==> src/rtl/alu_mc_if.sv <==
// Handshake and data bundle between an EX-stage producer/consumer and the multi-cycle ALU.
// The master side drives operands and out_ready; the slave side (the ALU) drives results.
interface alu_mc_if #(
    parameter int unsigned WIDTH = 32
);
    logic             in_valid;
    logic             in_ready;
    logic [5:0]       func;
    logic [WIDTH-1:0] op_0;
    logic [WIDTH-1:0] op_1;
    logic             out_valid;
    logic             out_ready;
    logic [WIDTH-1:0] result_lo;
    logic [WIDTH-1:0] result_hi;
    logic             ovf;
    logic             div_zero;
    logic             illegal;

    modport master (
        output in_valid,
        output func,
        output op_0,
        output op_1,
        output out_ready,
        input  in_ready,
        input  out_valid,
        input  result_lo,
        input  result_hi,
        input  ovf,
        input  div_zero,
        input  illegal
    );

    modport slave (
        input  in_valid,
        input  func,
        input  op_0,
        input  op_1,
        input  out_ready,
        output in_ready,
        output out_valid,
        output result_lo,
        output result_hi,
        output ovf,
        output div_zero,
        output illegal
    );
endinterface

==> src/rtl/alu_mc.sv <==
// Multi-cycle ALU: single-cycle arithmetic/logic/shift ops, iterative radix-2 multiply and
// restoring divide on magnitudes, with valid/ready handshakes on both sides.
module alu_mc #(
    parameter int unsigned WIDTH   = 32,
    parameter int unsigned SHAMT_W = 5
) (
    input logic     clk,
    input logic     rst,
    alu_mc_if.slave bus
);
    localparam logic [5:0] FnAdd  = 6'h00;
    localparam logic [5:0] FnAddu = 6'h01;
    localparam logic [5:0] FnSub  = 6'h02;
    localparam logic [5:0] FnSubu = 6'h03;
    localparam logic [5:0] FnMul  = 6'h04;
    localparam logic [5:0] FnMulu = 6'h05;
    localparam logic [5:0] FnDiv  = 6'h06;
    localparam logic [5:0] FnDivu = 6'h07;
    localparam logic [5:0] FnAnd  = 6'h08;
    localparam logic [5:0] FnOr   = 6'h09;
    localparam logic [5:0] FnXor  = 6'h0A;
    localparam logic [5:0] FnNor  = 6'h0B;
    localparam logic [5:0] FnSll  = 6'h0C;
    localparam logic [5:0] FnSra  = 6'h0D;
    localparam logic [5:0] FnSrl  = 6'h0E;

    localparam logic [WIDTH-1:0] MinVal = {1'b1, {(WIDTH-1){1'b0}}};

    typedef enum logic [1:0] {
        StIdle,
        StExec,
        StDone
    } state_e;

    state_e             state_q, state_d;
    logic [5:0]         func_q, func_d;
    logic [WIDTH-1:0]   opb_q, opb_d;
    logic [WIDTH-1:0]   work_hi_q, work_hi_d;
    logic [WIDTH-1:0]   work_lo_q, work_lo_d;
    logic [WIDTH-1:0]   op0_q, op0_d;
    logic [SHAMT_W-1:0] cnt_q, cnt_d;
    logic               neg_lo_q, neg_lo_d;
    logic               neg_hi_q, neg_hi_d;
    logic               dz_q, dz_d;
    logic               ovf_q, ovf_d;
    logic               ill_q, ill_d;
    logic [WIDTH-1:0]   res_lo_q, res_lo_d;
    logic [WIDTH-1:0]   res_hi_q, res_hi_d;

    // Single-cycle datapath, evaluated directly on the bus inputs while idle.
    logic [WIDTH-1:0]   add_sum, sub_dif, sc_lo;
    logic               sc_ovf, sc_ill;
    logic [SHAMT_W-1:0] shamt;

    assign add_sum = bus.op_0 + bus.op_1;
    assign sub_dif = bus.op_0 - bus.op_1;
    assign shamt   = bus.op_1[SHAMT_W-1:0];

    always_comb begin
        sc_lo  = '0;
        sc_ovf = 1'b0;
        sc_ill = 1'b0;
        case (bus.func)
            FnAdd: begin
                sc_lo  = add_sum;
                sc_ovf = (bus.op_0[WIDTH-1] == bus.op_1[WIDTH-1]) &&
                         (add_sum[WIDTH-1] != bus.op_0[WIDTH-1]);
            end
            FnAddu: sc_lo = add_sum;
            FnSub: begin
                sc_lo  = sub_dif;
                sc_ovf = (bus.op_0[WIDTH-1] != bus.op_1[WIDTH-1]) &&
                         (sub_dif[WIDTH-1] != bus.op_0[WIDTH-1]);
            end
            FnSubu: sc_lo = sub_dif;
            FnAnd:  sc_lo = bus.op_0 & bus.op_1;
            FnOr:   sc_lo = bus.op_0 | bus.op_1;
            FnXor:  sc_lo = bus.op_0 ^ bus.op_1;
            FnNor:  sc_lo = ~(bus.op_0 | bus.op_1);
            FnSll:  sc_lo = bus.op_0 << shamt;
            FnSra:  sc_lo = $unsigned($signed(bus.op_0) >>> shamt);
            FnSrl:  sc_lo = bus.op_0 >> shamt;
            FnMul, FnMulu, FnDiv, FnDivu: sc_lo = '0;
            default: sc_ill = 1'b1;
        endcase
    end

    // Operand decode for the iterative units: signed variants work on magnitudes.
    logic             in_mul, in_div, in_signed, sgn_a, sgn_b;
    logic [WIDTH-1:0] mag_a, mag_b;

    assign in_mul    = (bus.func == FnMul) || (bus.func == FnMulu);
    assign in_div    = (bus.func == FnDiv) || (bus.func == FnDivu);
    assign in_signed = (bus.func == FnMul) || (bus.func == FnDiv);
    assign sgn_a     = in_signed && bus.op_0[WIDTH-1];
    assign sgn_b     = in_signed && bus.op_1[WIDTH-1];
    assign mag_a     = sgn_a ? -bus.op_0 : bus.op_0;
    assign mag_b     = sgn_b ? -bus.op_1 : bus.op_1;

    // One shift-add multiply step: {work_hi, work_lo} holds {partial, multiplier}.
    logic [WIDTH:0]     mul_sum;
    logic [WIDTH-1:0]   mul_hi_nx, mul_lo_nx;
    logic [2*WIDTH-1:0] prod, prod_fix;

    assign mul_sum   = {1'b0, work_hi_q} + (work_lo_q[0] ? {1'b0, opb_q} : '0);
    assign mul_hi_nx = mul_sum[WIDTH:1];
    assign mul_lo_nx = {mul_sum[0], work_lo_q[WIDTH-1:1]};
    assign prod      = {mul_hi_nx, mul_lo_nx};
    assign prod_fix  = neg_lo_q ? -prod : prod;

    // One restoring divide step: {work_hi, work_lo} holds {remainder, dividend/quotient}.
    logic [WIDTH:0]   div_sh, div_sub;
    logic             div_ge;
    logic [WIDTH-1:0] div_hi_nx, div_lo_nx, quo_fix, rem_fix;

    assign div_sh    = {work_hi_q, work_lo_q[WIDTH-1]};
    assign div_sub   = div_sh - {1'b0, opb_q};
    assign div_ge    = div_sh >= {1'b0, opb_q};
    assign div_hi_nx = div_ge ? div_sub[WIDTH-1:0] : div_sh[WIDTH-1:0];
    assign div_lo_nx = {work_lo_q[WIDTH-2:0], div_ge};
    assign quo_fix   = dz_q ? '1 : (neg_lo_q ? -div_lo_nx : div_lo_nx);
    assign rem_fix   = dz_q ? op0_q : (neg_hi_q ? -div_hi_nx : div_hi_nx);

    logic exec_mul, last_iter;

    assign exec_mul  = (func_q == FnMul) || (func_q == FnMulu);
    assign last_iter = (cnt_q == SHAMT_W'(WIDTH - 1));

    always_comb begin
        state_d   = state_q;
        func_d    = func_q;
        opb_d     = opb_q;
        work_hi_d = work_hi_q;
        work_lo_d = work_lo_q;
        op0_d     = op0_q;
        cnt_d     = cnt_q;
        neg_lo_d  = neg_lo_q;
        neg_hi_d  = neg_hi_q;
        dz_d      = dz_q;
        ovf_d     = ovf_q;
        ill_d     = ill_q;
        res_lo_d  = res_lo_q;
        res_hi_d  = res_hi_q;
        unique case (state_q)
            StIdle: begin
                if (bus.in_valid) begin
                    func_d = bus.func;
                    if (in_mul || in_div) begin
                        state_d   = StExec;
                        cnt_d     = '0;
                        work_hi_d = '0;
                        work_lo_d = mag_a;
                        opb_d     = mag_b;
                        op0_d     = bus.op_0;
                        neg_lo_d  = sgn_a ^ sgn_b;
                        neg_hi_d  = sgn_a;
                        dz_d      = in_div && (bus.op_1 == '0);
                        ovf_d     = (bus.func == FnDiv) && (bus.op_0 == MinVal) &&
                                    (bus.op_1 == '1);
                        ill_d     = 1'b0;
                    end else begin
                        state_d  = StDone;
                        res_lo_d = sc_lo;
                        res_hi_d = '0;
                        ovf_d    = sc_ovf;
                        ill_d    = sc_ill;
                        dz_d     = 1'b0;
                    end
                end
            end
            StExec: begin
                cnt_d     = cnt_q + SHAMT_W'(1);
                work_hi_d = exec_mul ? mul_hi_nx : div_hi_nx;
                work_lo_d = exec_mul ? mul_lo_nx : div_lo_nx;
                if (last_iter) begin
                    state_d  = StDone;
                    res_lo_d = exec_mul ? prod_fix[WIDTH-1:0] : quo_fix;
                    res_hi_d = exec_mul ? prod_fix[2*WIDTH-1:WIDTH] : rem_fix;
                end
            end
            StDone: begin
                if (bus.out_ready) begin
                    state_d  = StIdle;
                    res_lo_d = '0;
                    res_hi_d = '0;
                    ovf_d    = 1'b0;
                    dz_d     = 1'b0;
                    ill_d    = 1'b0;
                end
            end
            default: state_d = StIdle;
        endcase
    end

    always_ff @(posedge clk) begin
        if (rst) begin
            state_q   <= StIdle;
            func_q    <= '0;
            opb_q     <= '0;
            work_hi_q <= '0;
            work_lo_q <= '0;
            op0_q     <= '0;
            cnt_q     <= '0;
            neg_lo_q  <= 1'b0;
            neg_hi_q  <= 1'b0;
            dz_q      <= 1'b0;
            ovf_q     <= 1'b0;
            ill_q     <= 1'b0;
            res_lo_q  <= '0;
            res_hi_q  <= '0;
        end else begin
            state_q   <= state_d;
            func_q    <= func_d;
            opb_q     <= opb_d;
            work_hi_q <= work_hi_d;
            work_lo_q <= work_lo_d;
            op0_q     <= op0_d;
            cnt_q     <= cnt_d;
            neg_lo_q  <= neg_lo_d;
            neg_hi_q  <= neg_hi_d;
            dz_q      <= dz_d;
            ovf_q     <= ovf_d;
            ill_q     <= ill_d;
            res_lo_q  <= res_lo_d;
            res_hi_q  <= res_hi_d;
        end
    end

    // Division flags are captured at accept; only expose them alongside the result.
    assign bus.in_ready  = (state_q == StIdle);
    assign bus.out_valid = (state_q == StDone);
    assign bus.result_lo = res_lo_q;
    assign bus.result_hi = res_hi_q;
    assign bus.ovf       = ovf_q && (state_q == StDone);
    assign bus.div_zero  = dz_q && (state_q == StDone);
    assign bus.illegal   = ill_q && (state_q == StDone);
endmodule

==> src/flat_wrapper.sv <==
// flat-port wrapper written by rule: the top's interface ports become plain ports
module alu_mc_flat 
#(
    parameter int unsigned WIDTH   = 32,
    parameter int unsigned SHAMT_W = 5
)
  (clk, rst, bus_in_valid, bus_func, bus_op_0, bus_op_1, bus_out_ready, bus_in_ready, bus_out_valid, bus_result_lo, bus_result_hi, bus_ovf, bus_div_zero, bus_illegal);
  alu_mc_if #(.WIDTH(WIDTH)) bus_i ();
  input logic clk;
  input logic rst;
  input wire logic [$bits(bus_i.in_valid)-1:0] bus_in_valid;
  input wire logic [$bits(bus_i.func)-1:0] bus_func;
  input wire logic [$bits(bus_i.op_0)-1:0] bus_op_0;
  input wire logic [$bits(bus_i.op_1)-1:0] bus_op_1;
  input wire logic [$bits(bus_i.out_ready)-1:0] bus_out_ready;
  output wire logic [$bits(bus_i.in_ready)-1:0] bus_in_ready;
  output wire logic [$bits(bus_i.out_valid)-1:0] bus_out_valid;
  output wire logic [$bits(bus_i.result_lo)-1:0] bus_result_lo;
  output wire logic [$bits(bus_i.result_hi)-1:0] bus_result_hi;
  output wire logic [$bits(bus_i.ovf)-1:0] bus_ovf;
  output wire logic [$bits(bus_i.div_zero)-1:0] bus_div_zero;
  output wire logic [$bits(bus_i.illegal)-1:0] bus_illegal;
  assign bus_i.in_valid = bus_in_valid;
  assign bus_i.func = bus_func;
  assign bus_i.op_0 = bus_op_0;
  assign bus_i.op_1 = bus_op_1;
  assign bus_i.out_ready = bus_out_ready;
  assign bus_in_ready = bus_i.in_ready;
  assign bus_out_valid = bus_i.out_valid;
  assign bus_result_lo = bus_i.result_lo;
  assign bus_result_hi = bus_i.result_hi;
  assign bus_ovf = bus_i.ovf;
  assign bus_div_zero = bus_i.div_zero;
  assign bus_illegal = bus_i.illegal;
  alu_mc #(.WIDTH(WIDTH), .SHAMT_W(SHAMT_W)) u_core (.clk(clk), .rst(rst), .bus(bus_i));
endmodule
==> config.mk <==
export PLATFORM = asap7
export DESIGN_NAME = alu_mc_flat
export DESIGN_NICKNAME = d
export VERILOG_FILES = /design/src/rtl/alu_mc_if.sv /design/src/rtl/alu_mc.sv /design/src/flat_wrapper.sv
export SDC_FILE = /design/constraint.sdc
export NUM_CORES = 2
export LEC_CHECK = 0
export BUFFER_PORTS_ARGS = -buffer_cell BUFx2_ASAP7_75t_R
export CAP_MARGIN = 30
export CELL_PAD_IN_SITES_DETAIL_PLACEMENT = 0
export CELL_PAD_IN_SITES_GLOBAL_PLACEMENT = 1
export CORE_ASPECT_RATIO = 1.25
export CORE_MARGIN = 1.2
export CORE_UTILIZATION = 50
export CORNER = WC
export DETAILED_ROUTE_END_ITERATION = 6
export GPL_ROUTABILITY_DRIVEN = 0
export PLACE_DENSITY_LB_ADDON = 0.1
export SYNTH_ARGS = -nofsm -noshare
export SYNTH_HDL_FRONTEND = slang
export SYNTH_SLANG_ARGS = --single-unit
==> constraint.sdc <==
# times in ps, capacitances in fF
create_clock -name clk -period 1575 [get_ports clk]
set_input_delay 157.5 -clock clk [delete_from_list [all_inputs] [get_ports clk]]
set_output_delay 157.5 -clock clk [all_outputs]
set_load 2 [all_outputs]
## Yosys cells after proc, flatten, opt, wreduce, memory -nomap -nowiden

Cells that the tools add are included.

| storage, ports and cells | value |
|---|---|
| register bits | 210 |
| input port bits | 74 |
| output and inout port bits | 69 |
| logic and storage cells | 142 |

| cells by class | value |
|---|---|
| $add $sub $neg | 10 |
| order comparisons | 1 |
| equality and inequality tests | 30 |
| shift-type cells | 3 |
| muxes and demuxes | 49 |
| bitwise gates (word level) | 5 |
| reductions and logical operators | 30 |

Operators by type and width:

| operator | count |
|---|---|
| two-way mux 32 bit | 23 |
| one-hot mux 32 bit (9 select lines) | 1 |
| one-hot mux 32 bit (3 select lines) | 2 |
| negator 32 bit | 4 |
| one-hot mux 32 bit (2 select lines) | 2 |
| == test 32 bit, second input constant | 2 |
| two-way mux 64 bit | 1 |
| negator 64 bit | 1 |
| subtractor 32 bit | 2 |
| == test 6 x 4 -> 1 bit, second input constant | 7 |
| == test 6 x 3 -> 1 bit, second input constant | 6 |
| adder 32 x 32 -> 33 bit | 1 |
| >= comparator 33 x 32 -> 1 bit | 1 |
| adder 32 bit | 1 |
| AND 32 bit | 1 |
| zero test 32 bit | 1 |
| inverter 32 bit | 1 |
| bitwise OR 32 bit | 1 |
| << shifter 32 x 5 -> 32 bit | 1 |
| right shift 32 x 5 -> 32 bit | 1 |
| >>> shifter 32 x 5 -> 32 bit | 1 |
| bitwise XOR 32 bit | 1 |
| OR reduction 15 bit | 1 |
| == test 6 x 2 -> 1 bit, second input constant | 2 |
| other kinds (26) | 63 |

## Logic depth before layout (Yosys ltp)

| depth | value |
|---|---|
| depth after elaboration | 8 |
| depth in mapped cells | 21 |
| mapped depth without buffers | 16 |

## Worst setup path before layout

OpenSTA, ideal clock, no wires.

| path | value |
|---|---|
| path kind | reg2reg |
| start | reg u_core.work_lo_q[0] |
| end | reg u_core.res_hi_q[31] (netlist: u_core.bus.result_hi[31]) |
| setup time | 27.6 ps |
| arrival | 1152.1 ps |
| data required time | 1547.4 ps |
| setup slack | 395.3 ps |
| cell stages (with the launch flop) | 22 |
| path buffers | 6 |
| period minus slack after synthesis | 1179.7 ps |
| cells stage by stage | DFFHQNx1 BUFx2 BUFx2 BUFx2 BUFx2 BUFx2 OR2x2 FAx1 OA211x2 AOI211x1 OA31x2 XOR2x2 AND3x1 AND5x1 AND5x1 AND5x1 AO21x1 OA21x2 XOR2x2 NAND2x1 AO32x1 BUFx2 |

| between the ends | value |
|---|---|
| longest elaborated chain between the ends | 7 |

Ends and longest elaborated chain:

| element | RTL line | RTL |
|---|---|---|
| start: declaration | alu_mc.sv:39 | `logic [WIDTH-1:0] work_lo_q, work_lo_d;` |
| start signal: assignment | alu_mc.sv:216 | `work_lo_q <= work_lo_d;` |
| two-way mux 32 bit (*) | alu_mc.sv:105 | `assign mul_sum = {1'b0, work_hi_q} + (work_lo_q[0] ? {1'b0, opb_q} : '0);` |
| adder 32 x 32 -> 33 bit (*) | alu_mc.sv:105 |  |
| negator 64 bit | alu_mc.sv:109 | `assign prod_fix = neg_lo_q ? -prod : prod;` |
| two-way mux 64 bit (*) | alu_mc.sv:109 |  |
| two-way mux 32 bit (*) | alu_mc.sv:178 | `res_hi_d = exec_mul ? prod_fix[2*WIDTH-1:WIDTH] : rem_fix;` |
| two-way mux 32 bit (*) | alu_mc.sv:175 | `if (last_iter) begin` |
| one-hot mux 32 bit (3 select lines) (*) | alu_mc.sv:144 | `unique case (state_q)` |
| end signal: assignment | alu_mc.sv:225 | `res_hi_q <= res_hi_d;` |
| end: declaration | alu_mc.sv:48 | `logic [WIDTH-1:0] res_hi_q, res_hi_d;` |

Every way passes the cells marked *; elsewhere a longest branch is shown, timed or not. The select of a mux whose other input is x is not followed.
A chain may end at the register's enable or synchronous reset.

## Worst setup path after layout

| path | value |
|---|---|
| start | in bus_op_1[4] |
| end | reg u_core.opb_q[31] |

| between the ends | value |
|---|---|
| longest elaborated chain between the ends | 2 |

Ends and longest elaborated chain:

| element | RTL line | RTL |
|---|---|---|
| start: declaration | flat_wrapper.sv:14 | `input wire logic [$bits(bus_i.op_1)-1:0] bus_op_1;` |
| negator 32 bit | alu_mc.sv:98 | `assign mag_b = sgn_b ? -bus.op_1 : bus.op_1;` |
| two-way mux 32 bit | alu_mc.sv:98 |  |
| end signal: assignment | alu_mc.sv:214 | `opb_q <= opb_d;` |
| end: declaration | alu_mc.sv:37 | `logic [WIDTH-1:0] opb_q, opb_d;` |

No other way between the ends.

==> flow_metrics.env <==
export IMPL_hold_violations=0
export IMPL_rsz0062_at_grt="false"
export IMPL_grt_pass1_wl_um=22660
export IMPL_start_kind="input port"
export IMPL_p_leak_nw=6163
export IMPL_drt_iter0_markers=1028
export IMPL_wl_m2_um=5202
export IMPL_arrival_ps=1215
export IMPL_rows=125
export IMPL_finClkSkew_ps=13.26
export IMPL_synth_seq_cells=209
export IMPL_synth_comb_area_leader="compound AO/OA/AOI/OAI gates"
export IMPL_clockRootBuffer="BUFx8"
export IMPL_nFillCells=5314
export IMPL_drc=0
export IMPL_core_area_um2=918.5
export IMPL_syn_inst=4185
export IMPL_sw_frac_of_total_pct=43.77
export IMPL_vias_per_cell=9.394
export IMPL_post_cts_resized=0
export IMPL_io_pins=143
export IMPL_wl_m4_um=1409
export IMPL_start_util_pct=50.70
export IMPL_final_cell_mix="431 x AO21x1, 325 x XNOR2x2, 321 x AND2x2"
export IMPL_drt_total_wl_um=16330
export IMPL_finalSetupViolations=0
export IMPL_cap_violations=0
export IMPL_crit_path_max_fanout=29
export IMPL_synth_area_per_cell_um2=0.1113
export IMPL_cts_max_path_buffers=3
export IMPL_max_slew_worst_pin_slew_ps=312.1
export IMPL_power_share_sequential_pct=17.8
export IMPL_synth_adder_area_share_pct=2.570
export IMPL_syn_nets=4263
export IMPL_insertion_delay_ps=126
export IMPL_synth_xor_area_share_pct=13.30
export IMPL_grt_start_max_net_pins=99
export IMPL_multi_input_area_um2=358.2
export IMPL_combPwrFrac_pct=67.9
export IMPL_clock_sinks=209
export IMPL_crit_type="in -> reg"
export IMPL_routedWlPerCell_um=3.847
export IMPL_hold_class="reg -> reg"
export IMPL_die_height_um=36.52
export IMPL_wl_m3_um=8731
export IMPL_final_common_cell="AO21x1"
export IMPL_antenna_left=0
export IMPL_synth_area_um2=465.7
export IMPL_fp_dieW_um=29.70
export IMPL_antenna_cells=0
export IMPL_p_clk_share_pct=14.3
export IMPL_holdWs_ps=77.50
export IMPL_seq_area_um2=61.02
export IMPL_cp_required_ps=1673
export IMPL_tritoncts="done"
export IMPL_post_dp_hpwl_um=12740
export IMPL_ys_types=40
export IMPL_dieArea_um2=1085
export IMPL_grt_usage_pct=17.11
export IMPL_seq_area_frac_synth_pct=13.09
export IMPL_post_route_period_util_pct=70.88
export IMPL_dr_pass1_iters=6
export IMPL_cp_end_kind="flip-flop"
export IMPL_cts_htree_levels=1
export IMPL_worst_slack_ps=458.7
export IMPL_total_power_uw=860.5
export IMPL_power_internal_uw=477.7
export IMPL_fmax_ghz=0.8958
export IMPL_cts_reportedPaths_clkPinSlew_ps=25
export IMPL_peakVddDrop_v=0.002215
export IMPL_synth_compound_area_share_pct=35.79
export IMPL_setup_tns_ps=0
export IMPL_slew_headroom_pct=2.480
export IMPL_gr_total_overflow=0
export IMPL_status="complete, no violations"
export IMPL_cts_buffers=15
export IMPL_cts_hold_buffers_added=0
export IMPL_vias=39890
export IMPL_grt_pass1_vias=33990
export IMPL_fin_crit_ps=1116
export IMPL_ys_warn_count=1
export IMPL_final_nets=4002
export IMPL_synthSimpleGateAreaFrac_pct=25.26
export IMPL_portBuffers=142
export IMPL_drive_gt1_share_pct=43.40
export IMPL_maxSlewViolCount=0
export IMPL_postCtsSetupRepairBufs=0
export IMPL_power_density_nw_per_um2=1860
export IMPL_p_switching_uw=376.7
export IMPL_area_growth_pct=-0.6481
export IMPL_dp_slack_ps=341.3
## cell usage after synthesis (all sizes together)
| library cell | number | area (um^2) |
|---|---|---|
| AO33 | 1 | 0.1458 |
| OR3 | 125 | 10.94 |
| OA22 | 25 | 3.645 |
| OR5 | 7 | 0.8165 |
| OA21 | 232 | 23.68 |
| MAJ | 85 | 11.15 |
| AND3 | 145 | 12.68 |
| AO221 | 89 | 12.98 |
| OA211 | 252 | 29.39 |
| AND2 | 321 | 28.08 |
| OA222 | 5 | 0.8748 |
| AND5 | 23 | 2.683 |
| INV | 267 | 11.68 |
| NAND2 | 261 | 22.83 |
| NOR3 | 8 | 1.283 |
| AND4 | 58 | 5.919 |
| XNOR2 | 326 | 52.30 |
| DFFHQN | 209 | 60.94 |
| AO211 | 9 | 2.100 |
| AO31 | 16 | 3.732 |
| OA221 | 1 | 0.2333 |
| AO222 | 2 | 0.3499 |
| AO21 | 431 | 37.70 |
| OR4 | 28 | 2.858 |
| NOR2 | 196 | 17.15 |
| BUF | 478 | 34.85 |
| AOI221 | 17 | 3.470 |
| XOR2 | 60 | 9.623 |
| OAI22 | 41 | 5.978 |
| FA | 4 | 0.8165 |
| AO32 | 97 | 11.31 |
| AOI22 | 13 | 1.895 |
| AO22 | 31 | 4.068 |
| OAI21 | 55 | 6.415 |
| OA31 | 8 | 1.750 |
| AOI211 | 45 | 7.873 |
| OR2 | 129 | 11.28 |
| NAND3 | 7 | 1.123 |
| AOI21 | 78 | 9.098 |
## sequential cells by signal, summed over array words and instances (netlist names), 2 cells and up
register,count
u_core.opb_q,32
u_core.bus.result_lo,32
u_core.func_q,5
u_core.op0_q,32
u_core.work_lo_q,32
u_core.work_hi_q,32
u_core.cnt_q,5
u_core.bus.result_hi,32
u_core.state_q,2
## power groups by stage
stage	clock, mW	sequential [mW]	combinational [mW]
floorplan	0	0.149	0.495
global placement	0	0.158	0.576
detailed placement	0	0.158	0.576
CTS	0.123	0.153	0.578
global route	0.127	0.154	0.601
finish	0.123	0.153	0.584
## worst max-delay path, stage by stage
cell and delay, ps:
BUFx2 75, OR2x2 93, OR4x1 89, OR3x1 67, OR3x1 66, OR3x1 64
OR5x1 99, OR3x1 72, OR5x1 93, OR2x2 49, OR5x1 83, OR3x1 66
OR4x1 62, AO221x1 46, INVx1 16
## kinds of logic (layout without fill, tap and decap cells)
logic type	after synthesis	count (layout)
XOR/XNOR	386	386
flip-flops	209	209
buffers and inverters	745	493
AO/OA/AOI/OAI	1448	1448
adder cells (fa/ha/maj)	89	89
AND/OR/NAND/NOR	1308	1308
## routing by layer
metal,GRT usage [%],share of wire (%),vias to the layer above
M4,2.737,8.6,389
M6,0,0,2
M2,33.91,32,22520
M1,-,-,14240
M5,6.369,6.0,4
M7,0,0.012,-
M3,39.11,53,2734
## final cells by class
class                      count  area share [%]
clock buffer                  19           1.324
clock inverter                 7          0.2679
inverter                     267           2.549
multi-input combinational   3231           77.42
sequential                   209           13.19
tap                          313           1.973
timing repair buffer         200           3.274
## metrics by stage
step	area (um^2)	std cells	utilization, %
finish	462.7	4246	50.37
floorplan	465.7	4185	-
detailed placement	455.3	4220	49.57
global placement	455.3	4220	49.57
global route	462.7	4246	50.37
CTS	462.7	4246	50.37
## final timing paths
| check | from | end | slack, ps | cells after the start |
|---|---|---|---|---|
| max reg2reg | u_core.work_hi_q[7] | u_core.bus.result_hi[24] | 482 | 15 |
| max | bus_op_1[4] | u_core.opb_q[31] | 459 | 15 |
| min reg2reg | u_core.bus.result_hi[22] | u_core.bus.result_hi[22] | 78 | 1 |
| min | u_core.bus.result_hi[22] | u_core.bus.result_hi[22] | 78 | 1 |
Note: power is estimated with default switching activity, not from simulation.
